--- src/rtl/types_pkg.sv ---
// Shared types for the multi-cycle RV32I control path: state and ALU encodings,
// opcode constants and the immediate-format decode.
package types_pkg;

    localparam int XLEN = 32;

    typedef enum logic [3:0] {
        S_FETCH    = 4'd0,
        S_DECODE   = 4'd1,
        S_MEMADR   = 4'd2,
        S_MEMREAD  = 4'd3,
        S_MEMWB    = 4'd4,
        S_MEMWRITE = 4'd5,
        S_EXECUTER = 4'd6,
        S_EXECUTEI = 4'd7,
        S_ALUWB    = 4'd8,
        S_BRANCH   = 4'd9,
        S_JAL      = 4'd10
    } ctrl_state_t;

    typedef enum logic [3:0] {
        ALU_ADD  = 4'b0000,
        ALU_SUB  = 4'b0001,
        ALU_AND  = 4'b0010,
        ALU_OR   = 4'b0011,
        ALU_XOR  = 4'b0100,
        ALU_SLT  = 4'b0101,
        ALU_SLTU = 4'b0110,
        ALU_SLL  = 4'b0111,
        ALU_SRL  = 4'b1000,
        ALU_SRA  = 4'b1001
    } alu_ctrl_t;

    localparam logic [6:0] OP_LOAD   = 7'b0000011;
    localparam logic [6:0] OP_STORE  = 7'b0100011;
    localparam logic [6:0] OP_R      = 7'b0110011;
    localparam logic [6:0] OP_I      = 7'b0010011;
    localparam logic [6:0] OP_BRANCH = 7'b1100011;
    localparam logic [6:0] OP_JAL    = 7'b1101111;

    // Immediate format is a pure function of the opcode, independent of state.
    function automatic logic [1:0] imm_src_of(input logic [6:0] op);
        logic [1:0] imm;
        case (op)
            OP_LOAD:   imm = 2'b00;
            OP_I:      imm = 2'b00;
            OP_STORE:  imm = 2'b01;
            OP_BRANCH: imm = 2'b10;
            OP_JAL:    imm = 2'b11;
            default:   imm = 2'b00;
        endcase
        return imm;
    endfunction

endpackage

--- src/rtl/multicycle_ctrl_alu_decoder.sv ---
// ALU operation decode for R- and I-type execute cycles; yields ADD when not enabled.
module alu_decoder
    import types_pkg::*;
(
    input  logic [6:0] op,
    input  logic [2:0] funct3,
    input  logic       funct7b5,
    input  logic       alu_en,
    output alu_ctrl_t  ALUControl
);

    // funct7b5 selects SUB only for R-type; for addi it is immediate bits.
    always_comb begin
        ALUControl = ALU_ADD;
        if (alu_en) begin
            case (funct3)
                3'b000: begin
                    if ((op == OP_R) && funct7b5) ALUControl = ALU_SUB;
                    else                          ALUControl = ALU_ADD;
                end
                3'b001: ALUControl = ALU_SLL;
                3'b010: ALUControl = ALU_SLT;
                3'b011: ALUControl = ALU_SLTU;
                3'b100: ALUControl = ALU_XOR;
                3'b101: begin
                    if (funct7b5) ALUControl = ALU_SRA;
                    else          ALUControl = ALU_SRL;
                end
                3'b110: ALUControl = ALU_OR;
                3'b111: ALUControl = ALU_AND;
                default: ALUControl = ALU_ADD;
            endcase
        end else begin
            ALUControl = ALU_ADD;
        end
    end

endmodule

--- src/rtl/multicycle_ctrl.sv ---
// Moore sequencing controller for the multi-cycle RV32I core: one state register,
// all strobes and selects decoded combinationally, shared memory via req/ready.
module multicycle_ctrl
    import types_pkg::*;
(
    input  logic       clk,
    input  logic       Reset,
    input  logic [6:0] op,
    input  logic [2:0] funct3,
    input  logic       funct7b5,
    input  logic       Zero,
    input  logic       mem_ready,
    output logic       mem_req,
    output logic       MemWrite,
    output logic       AdrSrc,
    output logic       IRWrite,
    output logic       PCWrite,
    output logic       RegWrite,
    output logic [1:0] ALUSrcA,
    output logic [1:0] ALUSrcB,
    output logic [3:0] ALUControl,
    output logic [1:0] ImmSrc,
    output logic [1:0] ResultSrc,
    output logic       illegal_instr,
    output logic [3:0] state_o
);

    ctrl_state_t state_q;
    ctrl_state_t state_d;
    logic        alu_en_s;
    alu_ctrl_t   alu_dec_s;

    assign alu_en_s = (state_q == S_EXECUTER) || (state_q == S_EXECUTEI);

    alu_decoder u_alu_decoder (
        .op         (op),
        .funct3     (funct3),
        .funct7b5   (funct7b5),
        .alu_en     (alu_en_s),
        .ALUControl (alu_dec_s)
    );

    // State register.
    always_ff @(posedge clk or negedge Reset) begin
        if (!Reset) state_q <= S_FETCH;
        else        state_q <= state_d;
    end

    // Next-state and output decode.
    always_comb begin
        state_d       = state_q;
        mem_req       = 1'b0;
        MemWrite      = 1'b0;
        AdrSrc        = 1'b0;
        IRWrite       = 1'b0;
        PCWrite       = 1'b0;
        RegWrite      = 1'b0;
        ALUSrcA       = 2'b00;
        ALUSrcB       = 2'b00;
        ALUControl    = ALU_ADD;
        ResultSrc     = 2'b00;
        illegal_instr = 1'b0;
        ImmSrc        = imm_src_of(op);

        case (state_q)
            S_FETCH: begin
                mem_req   = 1'b1;
                ALUSrcB   = 2'b10;
                ResultSrc = 2'b10;
                IRWrite   = mem_ready;
                PCWrite   = mem_ready;
                if (mem_ready) state_d = S_DECODE;
                else           state_d = S_FETCH;
            end
            S_DECODE: begin
                ALUSrcA = 2'b01;
                ALUSrcB = 2'b01;
                case (op)
                    OP_LOAD, OP_STORE: state_d = S_MEMADR;
                    OP_R:              state_d = S_EXECUTER;
                    OP_I:              state_d = S_EXECUTEI;
                    OP_BRANCH:         state_d = S_BRANCH;
                    OP_JAL:            state_d = S_JAL;
                    default: begin
                        state_d       = S_FETCH;
                        illegal_instr = 1'b1;
                    end
                endcase
            end
            S_MEMADR: begin
                ALUSrcA = 2'b10;
                ALUSrcB = 2'b01;
                if (op == OP_LOAD) state_d = S_MEMREAD;
                else               state_d = S_MEMWRITE;
            end
            S_MEMREAD: begin
                mem_req = 1'b1;
                AdrSrc  = 1'b1;
                if (mem_ready) state_d = S_MEMWB;
                else           state_d = S_MEMREAD;
            end
            S_MEMWB: begin
                ResultSrc = 2'b01;
                RegWrite  = 1'b1;
                state_d   = S_FETCH;
            end
            S_MEMWRITE: begin
                mem_req  = 1'b1;
                MemWrite = 1'b1;
                AdrSrc   = 1'b1;
                if (mem_ready) state_d = S_FETCH;
                else           state_d = S_MEMWRITE;
            end
            S_EXECUTER: begin
                ALUSrcA    = 2'b10;
                ALUControl = alu_dec_s;
                state_d    = S_ALUWB;
            end
            S_EXECUTEI: begin
                ALUSrcA    = 2'b10;
                ALUSrcB    = 2'b01;
                ALUControl = alu_dec_s;
                state_d    = S_ALUWB;
            end
            S_ALUWB: begin
                RegWrite = 1'b1;
                state_d  = S_FETCH;
            end
            S_BRANCH: begin
                ALUSrcA    = 2'b10;
                ALUControl = ALU_SUB;
                case (funct3)
                    3'b000:  PCWrite = Zero;
                    3'b001:  PCWrite = ~Zero;
                    default: PCWrite = 1'b0;
                endcase
                state_d = S_FETCH;
            end
            S_JAL: begin
                ALUSrcA = 2'b01;
                ALUSrcB = 2'b10;
                PCWrite = 1'b1;
                state_d = S_ALUWB;
            end
            default: begin
                state_d = S_FETCH;
            end
        endcase

        // Gate combinationally so a write coinciding with reset assertion is suppressed.
        if (!Reset) begin
            mem_req       = 1'b0;
            MemWrite      = 1'b0;
            IRWrite       = 1'b0;
            PCWrite       = 1'b0;
            RegWrite      = 1'b0;
            illegal_instr = 1'b0;
            state_d       = S_FETCH;
        end else begin
            state_d = state_d;
        end
    end

    assign state_o = state_q;

endmodule

--- config.mk ---
export PLATFORM = ihp-sg13g2
export DESIGN_NAME = multicycle_ctrl
export DESIGN_NICKNAME = d
export VERILOG_FILES = /design/src/rtl/types_pkg.sv /design/src/rtl/multicycle_ctrl_alu_decoder.sv /design/src/rtl/multicycle_ctrl.sv
export SDC_FILE = /design/constraint.sdc
export NUM_CORES = 1
export LEC_CHECK = 0
export ABC_AREA = 0
export ABC_CLOCK_PERIOD_IN_PS = 800
export BUFFER_PORTS_ARGS = -buffer_cell sg13g2_buf_2
export CORE_AREA = 20 20 83 86
export CTS_BUF_LIST = sg13g2_buf_8
export CTS_CLUSTER_DIAMETER = 120
export CTS_CLUSTER_SIZE = 8
export DETAILED_ROUTE_END_ITERATION = 12
export DIE_AREA = 0 0 103 106
export SKIP_CTS_REPAIR_TIMING = 1
export SLEW_MARGIN = 20
export SYNTH_ARGS = -nofsm -noshare
export SYNTH_HDL_FRONTEND = slang
export SYNTH_SLANG_ARGS = --single-unit
--- constraint.sdc ---
create_clock -name clk -period 0.8 [get_ports clk]
set_input_delay 0.12 -clock clk [delete_from_list [all_inputs] [get_ports clk]]
set_output_delay 0.12 -clock clk [all_outputs]
set_load 0.02 [all_outputs]
--- ihp-sg13g2_excerpts/config.mk ---
# Excerpt of ihp-sg13g2/config.mk
# A value set with ?= is a default, which the design's own settings replace.
export DONT_USE_CELLS += \
sg13g2_lgcp_1 \
sg13g2_sighold \
sg13g2_slgcp_1 \
sg13g2_dfrbp_2
export IO_PLACER_V ?= Metal2
export IO_PLACER_H ?= Metal3
export MIN_ROUTING_LAYER    ?= Metal2
export MAX_ROUTING_LAYER    ?= Metal5
--- ihp-sg13g2_excerpts/tech.lef ---
# Excerpt of ihp-sg13g2/lef/sg13g2_tech.lef
LAYER Metal1
  TYPE ROUTING ;
  DIRECTION HORIZONTAL ;
  PITCH 0.42 ;
  WIDTH 0.16 ;
END Metal1
LAYER Metal2
  TYPE ROUTING ;
  DIRECTION VERTICAL ;
  PITCH 0.48 ;
  WIDTH 0.20 ;
END Metal2
LAYER Metal3
  TYPE ROUTING ;
  DIRECTION HORIZONTAL ;
  PITCH 0.42 ;
  WIDTH 0.20 ;
END Metal3
LAYER Metal4
  TYPE ROUTING ;
  DIRECTION VERTICAL ;
  PITCH 0.48 ;
  WIDTH 0.20 ;
END Metal4
LAYER Metal5
  TYPE ROUTING ;
  DIRECTION HORIZONTAL ;
  PITCH 0.42 ;
  WIDTH 0.20 ;
END Metal5
# Excerpt of ihp-sg13g2/lef/sg13g2_stdcell.lef
SITE CoreSite
  CLASS CORE ;
  SIZE 0.48 BY 3.78 ;
END CoreSite
--- ihp-sg13g2_excerpts/setRC.tcl ---
# Excerpt of ihp-sg13g2/setRC.tcl
# kohm/um and pF/um, for estimates until the routed wires are extracted.
set_layer_rc -layer Metal2 -resistance 2.53519E-03 -capacitance 1.69121E-04
set_layer_rc -layer Metal3 -resistance 1.54329E-03 -capacitance 1.82832E-04
set_layer_rc -layer Metal4 -resistance 6.31424E-04 -capacitance 1.66454E-04
set_layer_rc -layer Metal5 -resistance 6.84051E-04 -capacitance 8.57431E-05
set_wire_rc -signal -resistance 2.07259E-03 -capacitance 1.73072E-04
set_wire_rc -clock -resistance 2.48603E-03 -capacitance 1.44812E-04
--- ihp-sg13g2_excerpts/cells.lib ---
/* An excerpt, not the whole library; the values are those that the flow read. Cells: for some kinds
   of gate, the type with the most total area after synthesis of the first run. Some cells of the
   worst setup path after synthesis of the first run are included. Some of that path's arcs have
   their delay table, in full. The other tables are samples, cut to their first index points.
   Everything else is left out. */
/* ihp-sg13g2/lib/sg13g2_stdcell_typ_1p20V_25C.lib */
library (sg13g2_stdcell_typ_1p20V_25C) {
  delay_model : table_lookup;
  capacitive_load_unit (1,pf);
  leakage_power_unit : "1pW";
  time_unit : "1ns";
  voltage_unit : "1V";
  input_threshold_pct_fall : 50;
  input_threshold_pct_rise : 50;
  nom_temperature : 25;
  nom_voltage : 1.2;
  output_threshold_pct_fall : 50;
  output_threshold_pct_rise : 50;
  slew_lower_threshold_pct_fall : 20;
  slew_lower_threshold_pct_rise : 20;
  slew_upper_threshold_pct_fall : 80;
  slew_upper_threshold_pct_rise : 80;
  operating_conditions (sg13g2_stdcell_typ_1p20V_25C) {
    process : 1;
    temperature : 25;
    voltage : 1.2;
  }
  lu_table_template (TIMING_DELAY_7x7ds1) {
    variable_1 : input_net_transition;
    variable_2 : total_output_net_capacitance;
  }
  power_lut_template (passive_POWER_7x1ds1) {
    variable_1 : input_transition_time;
  }
  cell (sg13g2_a21oi_1) {
    area : 9.072;
    cell_leakage_power : 114.477;
    pin (Y) {
      direction : "output";
      function : "!((A1*A2)+B1)";
      max_capacitance : 0.3;
    }
    pin (A1) {
      direction : "input";
      capacitance : 0.00301392;
      rise_capacitance : 0.00298592;
      fall_capacitance : 0.00304192;
    }
    pin (A2) {
      direction : "input";
      capacitance : 0.00304949;
      rise_capacitance : 0.00309582;
      fall_capacitance : 0.00300316;
    }
    pin (B1) {
      direction : "input";
      capacitance : 0.00287829;
      rise_capacitance : 0.0029488;
      fall_capacitance : 0.00280779;
    }
  }
  cell (sg13g2_buf_2) {
    area : 9.072;
    pin (X) {
      direction : "output";
      function : "A";
      max_capacitance : 0.6;
      timing () {
        related_pin : "A";
        timing_sense : positive_unate;
        timing_type : combinational;
        cell_fall (TIMING_DELAY_7x7ds1) {
          index_1 ("0.0186, 0.0966, 0.174, 0.3294, 0.6408, 1.263, 2.5074");
          index_2 ("0.001, 0.0468, 0.078, 0.1296, 0.216, 0.36, 0.6");
          values ( \
            "0.0610477, 0.122568, 0.157706, 0.215185, 0.311077, 0.470558, 0.736255", \
            "0.0973287, 0.160149, 0.195372, 0.252816, 0.348678, 0.508213, 0.773823", \
            "0.121182, 0.185907, 0.221283, 0.278717, 0.374545, 0.533945, 0.799671", \
            "0.154834, 0.224317, 0.259635, 0.317004, 0.4127, 0.572011, 0.837483", \
            "0.200369, 0.278554, 0.314848, 0.371552, 0.466412, 0.625818, 0.890958", \
            "0.25536, 0.348347, 0.386094, 0.442896, 0.537948, 0.696205, 0.961124", \
            "0.323575, 0.436744, 0.478766, 0.539276, 0.635419, 0.794093, 1.05872" \
          );
        }
      }
    }
    pin (A) {
      direction : "input";
      capacitance : 0.00261926;
      rise_capacitance : 0.002663;
      fall_capacitance : 0.00257552;
    }
  }
  cell (sg13g2_dfrbpq_1) {
    area : 48.9888;
    cell_leakage_power : 510.516;
    pin (Q) {
      direction : "output";
      function : "IQ";
      max_capacitance : 0.3;
      timing () {
        related_pin : "CLK";
        timing_sense : non_unate;
        timing_type : rising_edge;
        cell_fall (TIMING_DELAY_7x7ds1) {
          index_1 ("0.0186, 0.0966, 0.174, 0.3294, 0.6408, 1.263, 2.5074");
          index_2 ("0.001, 0.0234, 0.039, 0.0648, 0.108, 0.18, 0.3");
          values ( \
            "0.154285, 0.209118, 0.243731, 0.300859, 0.396453, 0.555453, 0.820278", \
            "0.191894, 0.246853, 0.281603, 0.338701, 0.434144, 0.593605, 0.857955", \
            "0.217177, 0.272107, 0.306819, 0.363899, 0.459339, 0.618299, 0.883161", \
            "0.253708, 0.308658, 0.343414, 0.400468, 0.495945, 0.654813, 0.919667", \
            "0.304544, 0.359502, 0.394272, 0.451322, 0.546755, 0.705678, 0.97054", \
            "0.373717, 0.428682, 0.463415, 0.520528, 0.615938, 0.774976, 1.03977", \
            "0.460282, 0.51517, 0.549932, 0.607023, 0.702482, 0.861511, 1.12629" \
          );
        }
      }
    }
    pin (CLK) {
      direction : "input";
      capacitance : 0.00276968;
      rise_capacitance : 0.00296935;
      fall_capacitance : 0.00253673;
      internal_power () {
        rise_power (passive_POWER_7x1ds1) {
          index_1 ("0.0186, 0.0966, 0.174");
          values ( \
            "0.0110468, 0.0106605, 0.0106869" \
          );
        }
      }
    }
    pin (D) {
      direction : "input";
      capacitance : 0.00141962;
      rise_capacitance : 0.00140953;
      fall_capacitance : 0.00142972;
    }
    pin (RESET_B) {
      direction : "input";
      capacitance : 0.00508666;
      rise_capacitance : 0.00509659;
      fall_capacitance : 0.00507838;
    }
    ff (IQ,IQN) {
      clear : "RESET_B'";
      clocked_on : "CLK";
      next_state : "D";
    }
  }
  cell (sg13g2_nand2b_1) {
    area : 9.072;
    cell_leakage_power : 128.618;
    pin (Y) {
      direction : "output";
      function : "!(!A_N*B)";
      max_capacitance : 0.3;
    }
    pin (A_N) {
      direction : "input";
      capacitance : 0.00224218;
      rise_capacitance : 0.0022721;
      fall_capacitance : 0.00221226;
    }
    pin (B) {
      direction : "input";
      capacitance : 0.00302537;
      rise_capacitance : 0.00314371;
      fall_capacitance : 0.00290704;
    }
  }
  cell (sg13g2_nor2_1) {
    area : 7.2576;
    pin (Y) {
      direction : "output";
      function : "!(A+B)";
      max_capacitance : 0.3;
      timing () {
        related_pin : "A";
        timing_sense : negative_unate;
        timing_type : combinational;
        cell_rise (TIMING_DELAY_7x7ds1) {
          index_1 ("0.0186, 0.0966, 0.174, 0.3294, 0.6408, 1.263, 2.5074");
          index_2 ("0.001, 0.0234, 0.039, 0.0648, 0.108, 0.18, 0.3");
          values ( \
            "0.0419479, 0.172917, 0.262696, 0.410879, 0.65908, 1.07259, 1.76256", \
            "0.0656106, 0.20404, 0.294121, 0.442904, 0.691418, 1.10509, 1.79543", \
            "0.078468, 0.231196, 0.322426, 0.471306, 0.720053, 1.13415, 1.82326", \
            "0.0942048, 0.278964, 0.376611, 0.528871, 0.778382, 1.19248, 1.88214", \
            "0.113173, 0.354733, 0.468592, 0.635964, 0.89528, 1.31255, 2.0027", \
            "0.138483, 0.462657, 0.607311, 0.806095, 1.09842, 1.54006, 2.23976", \
            "0.171975, 0.607649, 0.801928, 1.06065, 1.41535, 1.92632, 2.68189" \
          );
        }
      }
    }
    pin (A) {
      direction : "input";
      capacitance : 0.00304068;
      rise_capacitance : 0.00301218;
      fall_capacitance : 0.00306918;
    }
    pin (B) {
      direction : "input";
      capacitance : 0.00291906;
      rise_capacitance : 0.00299277;
      fall_capacitance : 0.00284534;
    }
  }
  cell (sg13g2_nor3_1) {
    area : 9.072;
    cell_leakage_power : 95.0841;
    pin (Y) {
      direction : "output";
      function : "!(A+B+C)";
      max_capacitance : 0.3;
    }
    pin (A) {
      direction : "input";
      capacitance : 0.00301098;
      rise_capacitance : 0.00297013;
      fall_capacitance : 0.00305182;
    }
    pin (B) {
      direction : "input";
      capacitance : 0.00302226;
      rise_capacitance : 0.00301265;
      fall_capacitance : 0.00303188;
    }
    pin (C) {
      direction : "input";
      capacitance : 0.00289876;
      rise_capacitance : 0.00297618;
      fall_capacitance : 0.00282134;
    }
  }
}
# Cells and area after synthesis of the first run, for the excerpt's cell types
# synth_cells_by_type
cell_type	n	area_um2
dfrbpq_1	4	196.0
a21oi_1	11	99.8
nand2b_1	10	90.7
nor3_1	10	90.7
nor2_1	8	58.1
buf_2	1	9.1
other types (23)	69	687.6
all cells	113	1231.9

# Worst setup path after synthesis of the first run, arc by arc
# Ideal clock, no wire load.
# synth_launch
path_type	reg-to-output
launch_clk_at_ns	0.0000
# synth_path_arcs
cell_type	arc	edge_in_out	input_slew_ns	fanout	output_load_pF	cell_delay_ns	out_arrival_ns
dfrbpq_1	CLK->Q	rise->fall	0.0000	6	0.0328	0.2209	0.2209
buf_2	A->X	fall->fall	0.1066	10	0.0299	0.1402	0.3611
nor2_1	A->Y	fall->rise	0.0593	4	0.0105	0.1114	0.4726
and3_1	B->X	rise->rise	0.1186	2	0.0227	0.2105	0.6830
a21o_1	B1->X	rise->rise	0.1072	1	0.0200	0.1477	0.8307
# synth_capture
arrival_time_ns	0.8307
required_ns	0.6800
slack_ns	-0.1507

==> impl_metrics.csv, run 1 <==
group,metric,value,unit
die,num_rows,16,
route,routed_wl,4900,microns
route,dr_wl_metal3,1920,microns
worst_setup_path,path_buf_inv,3,
synthesis,synth.distinct_cells,29,
synthesis,syn_inst,113,
worst_setup_path,crit_cells,6,
layout,nets,219,
clock_network,cts.path.max_buffers,2,
synthesis,ys_ff_latch,4,
die,ioPinCount,38,
synthesis,ys_seq_area_share,15.9,%
route,wl_per_cell,24.2,microns
clock_network,clk_pin_slew_worst_paths,0.02,ns
grt,antenna_found_initial,0,
grt,grt_max_degree,9,
hold_path,holdPathStages,3,
run_status,status,"finished with violations",
hold_path,hp-class,"in2reg",
synthesis,synth.yosys.warnings,1,
hold_path,min_to,"state_o[3]",
layout,area_growth,96.5,%
grt,grt-ovfl-total,0,
worst_setup_path,start_kind,"register",
route,maxUsedRoutingLayer,"Metal4",
layout,drive_above_1_share,47.5,%
placement,gp_congestion,0.534,
worst_setup_path,rrSetupSlack,-0.16,ns
die,start_util,32.6,%
placement,port_buffers,37,
clock_network,clockRootBuffer,"buf_8",
worst_setup_path,r2r-end,"state_o[1]",
die,dieArea,10900,sq um
worst_setup_path,cp_cell_sequence,"buf_8 -> nor2b_2 -> buf_1 -> nand2_2 -> nor3_2 -> buf_2",
layout,finalInstanceArea,2420,sq um
route,wl_metal2,2760,microns
sta,timing.final.crit_share,127,%
sta,finalSetupViolations,22,
sta,finalHoldViolations,0,
worst_setup_path,crit_required,0.68,ns
route,avgViaCountPerCell,5.65,
sta,period_minus_slack,1.01,ns
grt,grt_usage,5.48,%
worst_setup_path,r2r-start,"state_o[1]",
clock_network,cts_tree,"done",
grt,first_global_vias,1044,
die,chipHeight,106,microns
flow_run,cap_violations,0,
sta,tightest_slew,0.155,ns
route,dr.pass1.iters,4,
placement,dpl_cell_area,1910,sq um
worst_setup_path,cp.arrival,0.89,ns
sta,drv_fanout,0,
worst_setup_path,slowest_stage,"dfrbpq_2",
die,core_area,3770,sq um
pwr,power,906,uW
sta,drv_slew,0,
grt,grt_pass1_wl,6610,microns
worst_setup_path,reg2reg_depth,7,
worst_setup_path,max_stage_delay,0.21,ns
sta,finalWorstSetupSlack,-0.213,ns
clock_network,clkSinkCount,4,
die,die_x,103,microns
sta,relSlewSlack,93.8,%
sta,fin_skew,0.000333,ns
synthesis,netlist_area,1230,sq um
worst_setup_path,crit_type,"reg2out",
clock_network,numCtsBuffers,3,
layout,final_cell_mix,"buf_2 (39), buf_1 (35), buf_8 (18)",
run_status,violations,"setup timing",
placement,dp_hpwl,3700,microns
layout,diodes,0,
route,num_vias,1142,
route,ant_nets,0,
route,wl_metal4,221,microns
clock_network,h-tree-depth,1,
clock_network,clk_latency,0.12,ns
route,drcViolationCount,0,
sta,clock.fmax,0.988,GHz
layout,final_common_cell,"buf_2",
synthesis,syn_avg_cell_area,10.9,sq um
sta,rsz0062_at_grt,"yes",
synthesis,synth_nets,128,
layout,largest_register_ffs,4,
worst_setup_path,crit_family,"buffers and inverters",
pwr,power_leakage,0.106,uW
pwr,p_per_area,374,nW/um^2
hold_path,worstHoldStart,"Reset",
route,drtIter0Drc,59,
worst_setup_path,cp-end-kind,"output port",
worst_setup_path,crit_fanout,6,
pwr,peakVddDrop,0.00284,V
die,tap-cell-count,0,
metrics by stage:
stage                     worst slack (ns)  TNS [ns]  util, %  hold WS, ns  std cells
after CTS                           -0.230     -2.88     52.5        0.230        190
final                               -0.213     -3.02     64.1        0.240        202
after global routing                -0.254     -3.92     64.1        0.247        202
after global placement             -0.0950    -0.538     50.6        0.359        187
after detailed placement            -0.101    -0.801     50.6        0.355        187
after floorplan                    -0.0704    -0.313        -        0.216        113
layer usage:
metal / global-route usage, % / up-vias
Metal3: 7.97 / 35
Metal4: 0 / 0
Metal5: 0 / -
Metal2: 15.0 / 533
Metal1: - / 574
power breakdown:
| group | switching, uW | total, uW | internal (uW) |
|---|---|---|---|
| sequential | 4.13 | 281 | 277 |
| combinational | 131 | 274 | 143 |
| clock | 76.4 | 351 | 274 |
| total | 212 | 906 | 694 |
cell type report:
cell class / instances / area, sq um
Timing Repair Buffer: 90 / 1010
Clock buffer: 3 / 70.8
Sequential cell: 4 / 203
Fill cell: 211 / 1350
Multi-Input combinational cell: 99 / 1100
Inverter: 6 / 34.5
how the worst max path moves through the flow:
| stage | start | end | slack (ns) |
|---|---|---|---|
| 2_1_floorplan | state_o[1] | ALUControl[0] | -0.07 |
| 3_3_place_gp | state_o[0] | PCWrite | -0.09 |
| 3_5_place_dp | state_o[0] | PCWrite | -0.10 |
| 4_1_cts | state_o[0] | PCWrite | -0.23 |
| 5_1_grt | state_o[1] | ALUSrcA[1] | -0.25 |
| 6_report | state_o[1] | illegal_instr | -0.21 |
cells by family after synthesis:
kind of cell           share of synthesized area (%)
AND/OR/NAND/NOR                                 53.2
AO/OA/AOI/OAI                                   20.5
buffers and inverters                           5.74
XOR/XNOR                                        4.71
flip-flops                                      15.9
cell usage after synthesis, drive strengths merged:
library cell	instances	share of area, %
xnor2	2	2.4
dfrbpq	4	16
o21ai	10	7.4
nand2b	11	8.5
and4	1	1.2
and2	4	2.9
a21oi	11	8.1
a21o	2	2.1
inv	6	2.7
nand2	11	6.8
nand3b	3	3.1
buf	4	3.1
or2	4	3.1
nor4	3	4.4
nand4	1	0.88
and3	2	2.1
a221oi	1	1.2
nand3	5	3.7
nor3	10	7.4
xor2	2	2.4
a22oi	2	1.8
nor2b	6	4.4
nor2	8	4.7
worst reg2reg max path, delay by kind of cell, from the launching register on:
family | cells | stage delay [ns]
simple gates | 2 | 0.21
compound gates | 2 | 0.12
buf+inv | 3 | 0.28
flops | 1 | 0.21
No activity file was read; power rests on OpenSTA's default activity.
==> run 2: changes to the inputs <==
--- a/config.mk
+++ b/config.mk
@@ -5,7 +5,7 @@
 export SDC_FILE = /design/constraint.sdc
 export NUM_CORES = 1
 export LEC_CHECK = 0
-export ABC_AREA = 0
+export ABC_AREA = 1
 export ABC_CLOCK_PERIOD_IN_PS = 800
 export BUFFER_PORTS_ARGS = -buffer_cell sg13g2_buf_2
 export CORE_AREA = 20 20 83 86
==> run 2 against run 1 <==
Compared with the run above: the flow still finishes with violations (setup timing); worst setup slack got worse by 0.053 ns; cell count increased by 7.4%; power decreased by 4.7%; design area decreased by 3.4%; synthesized cell count unchanged; worst hold slack got worse by 0.027 ns; first-iteration DRC count decreased by 39%; non-clock buffer count increased by 11; sequential cell count unchanged.
==> impl_metrics.csv, run 2 <==
group,metric,value,unit
run_status,status,"finished with violations",
run_status,violations,"setup timing",
sta,rsz0062_at_grt,"yes",
layout,largest_register_ffs,4,
die,dieArea,10900,sq um
worst_setup_path,crit_type,"reg2out",
worst_setup_path,cp.arrival,0.95,ns
clock_network,cts_tree,"done",
clock_network,clk_latency,0.12,ns
worst_setup_path,cp_common_cell,"buf_1",
layout,utilization,62.0,%
route,ant_nets,0,
synthesis,yosysMostFrequentCell,"nand2_1",
sta,period_minus_slack,1.07,ns
route,routed_wl,4120,microns
worst_setup_path,crit_required,0.68,ns
route,num_vias,1034,
worst_setup_path,crit_family,"buffers and inverters",
pwr,power_leakage,0.108,uW
pwr,p_per_area,369,nW/um^2
flow_run,cap_violations,0,
sta,finalWorstSetupSlack,-0.266,ns
sta,finalSetupTns,-3.83,ns
die,tap-cell-count,0,
route,dr.pass1.iters,4,
placement,gp_congestion,0.539,
layout,area_growth,117,%
route,avgViaCountPerCell,4.76,
grt,grt_usage,4.79,%
synthesis,synth-main-ff-cell,"dfrbpq_1",
worst_setup_path,cp-end-kind,"output port",
sta,timing.final.crit_share,133,%
worst_setup_path,start_kind,"register",
synthesis,synth_nets,128,
grt,grt_max_degree,8,
pwr,peakVddDrop,0.0119,V
clock_network,clk_pin_slew_worst_paths,0.02,ns
sta,tightest_slew,0.176,ns
grt,first_global_vias,967,
sta,drv_fanout,0,
layout,fillers,227,
synthesis,ys_ff_latch,4,
die,start_util,28.5,%
grt,antenna_found_initial,0,
synthesis,ys_seq_area_share,18.2,%
placement,dp_hpwl,3280,microns
worst_setup_path,path_buf_inv,5,
layout,nets,234,
layout,drive_above_1_share,47.9,%
placement,port_buffers,37,
clock_network,cts.path.max_buffers,2,
worst_setup_path,slowest_stage,"dfrbpq_2",
route,drcViolationCount,0,
layout,final_common_cell,"buf_1",
route,drtIter0Drc,36,
die,ioPinCount,38,
layout,final_cell_mix,"buf_1 (53), buf_2 (35), nand2_2 (15)",
sta,finalSetupViolations,24,
synthesis,synthTopCellsByArea,"nand2_1 (19%), dfrbpq_1 (18%), nor2_1 (11%), inv_1 (8.6%), nand3_1 (8.4%)",
layout,diodes,0,
grt,grt-ovfl-total,0,
clock_network,numCtsBuffers,3,
synthesis,yosys-top-cells-count,"nand2_1 (28), inv_1 (17), nor2_1 (16), nand3_1 (10), nor3_1 (7)",
clock_network,clkSinkCount,4,
placement,place_ws,-0.183,ns
sta,drv_slew,0,
route,wl_per_cell,19.0,microns
sta,relSlewSlack,93.0,%
die,chipHeight,106,microns
synthesis,synth.yosys.warnings,1,
die,num_rows,16,
synthesis,synth_top_area_cell,"nand2_1",
sta,finalHoldViolations,0,
synthesis,syn_inst,113,
pwr,power,863,uW
clock_network,clockRootBuffer,"buf_8",
grt,grt_pass1_wl,5950,microns
sta,clock.fmax,0.938,GHz
worst_setup_path,cp_cell_sequence,"buf_1 -> inv_2 -> buf_1 -> nand3_1 -> buf_4 -> nand2_2 -> nor2_1 -> nor2_2 -> buf_8",
worst_setup_path,crit_fanout,4,
sta,fin_skew,0.000118,ns
die,die_x,103,microns
synthesis,netlist_area,1080,sq um
hold_path,hp-class,"in2async",
worst_setup_path,max_stage_delay,0.19,ns
die,core_area,3770,sq um
synthesis,syn_avg_cell_area,9.52,sq um
clock_network,h-tree-depth,1,
synthesis,synth_top_area_share,18.9,%
synthesis,synth.distinct_cells,19,
==> run 2: changes by cell type in the layout (fill, tap and decap cells not counted), moves of 5 or more <==
cell	before	now
nand3_1	5	10
inv_2	1	7
buf_1	35	53
o21ai_1	10	2
nand2_1	8	14
nor2_1	1	8
nand2_2	3	15
inv_1	5	10
==> run 2: per-stage QoR <==
step,hold slack [ns],cell area (sq um),instances
6_report,0.213,2340,217
5_1_grt,0.216,2340,217
4_1_cts,0.208,1890,202
3_5_place_dp,0.327,1820,199
3_3_place_gp,0.324,1820,199
2_1_floorplan,0.217,1130,113
==> run 2: worst paths after layout <==
path | startpoint | endpoint | slack, ns | cells after the start
max in group asynchronous | Reset | state_o[2] | 0.44 | 2
worst max-delay path | state_o[1] | mem_req | -0.27 | 9
worst max register to register | state_o[1] | state_o[2] | -0.20 | 9
min in group clk | Reset | state_o[1] | 0.23 | 3
worst min-delay path | Reset | state_o[3] | 0.21 | 1
worst min register to register | state_o[0] | state_o[1] | 0.53 | 5
==> run 2: per-layer routing <==
metal	wire [microns]	global-route usage (%)	part of all wire, %	vias up
Metal3	1490	6.55	36	22
Metal2	2510	13.7	61	445
Metal4	118	0	2.9	0
Metal5	0	0	0	-
Metal1	-	-	-	567
==> run 2: worst register-to-register path, stage by stage (launching register included) <==
cell and delay (ns):
dfrbpq_2 0.20, buf_1 0.08, inv_2 0.05, buf_1 0.08, nand3_1 0.05, buf_4 0.10, buf_1 0.07, nor2_2 0.04
nor3_1 0.12, a21oi_1 0.09
==> run 2: layout make-up <==
cell class	count	area [sq um]	area share, %
timing repair buffer	101	1020	43.7
multi-input combinational	87	876	37.5
clock buffer	3	70.8	3.03
sequential	4	203	8.69
inverter	22	167	7.14
==> run 2: report_power, final <==
| part | internal (uW) | total (uW) | switching [uW] |
|---|---|---|---|
| Combinational | 123 | 241 | 118 |
| Clock | 274 | 342 | 67.9 |
| Sequential | 277 | 280 | 2.99 |
==> run 2: cells by family (layout without fill, tap and decap cells) <==
logic type      after synthesis  count (layout)  synth area share (%)
compound gates                8               8                  7.25
buf+inv                      22             126                  12.0
flops                         4               4                  18.2
simple gates                 79              79                  62.6
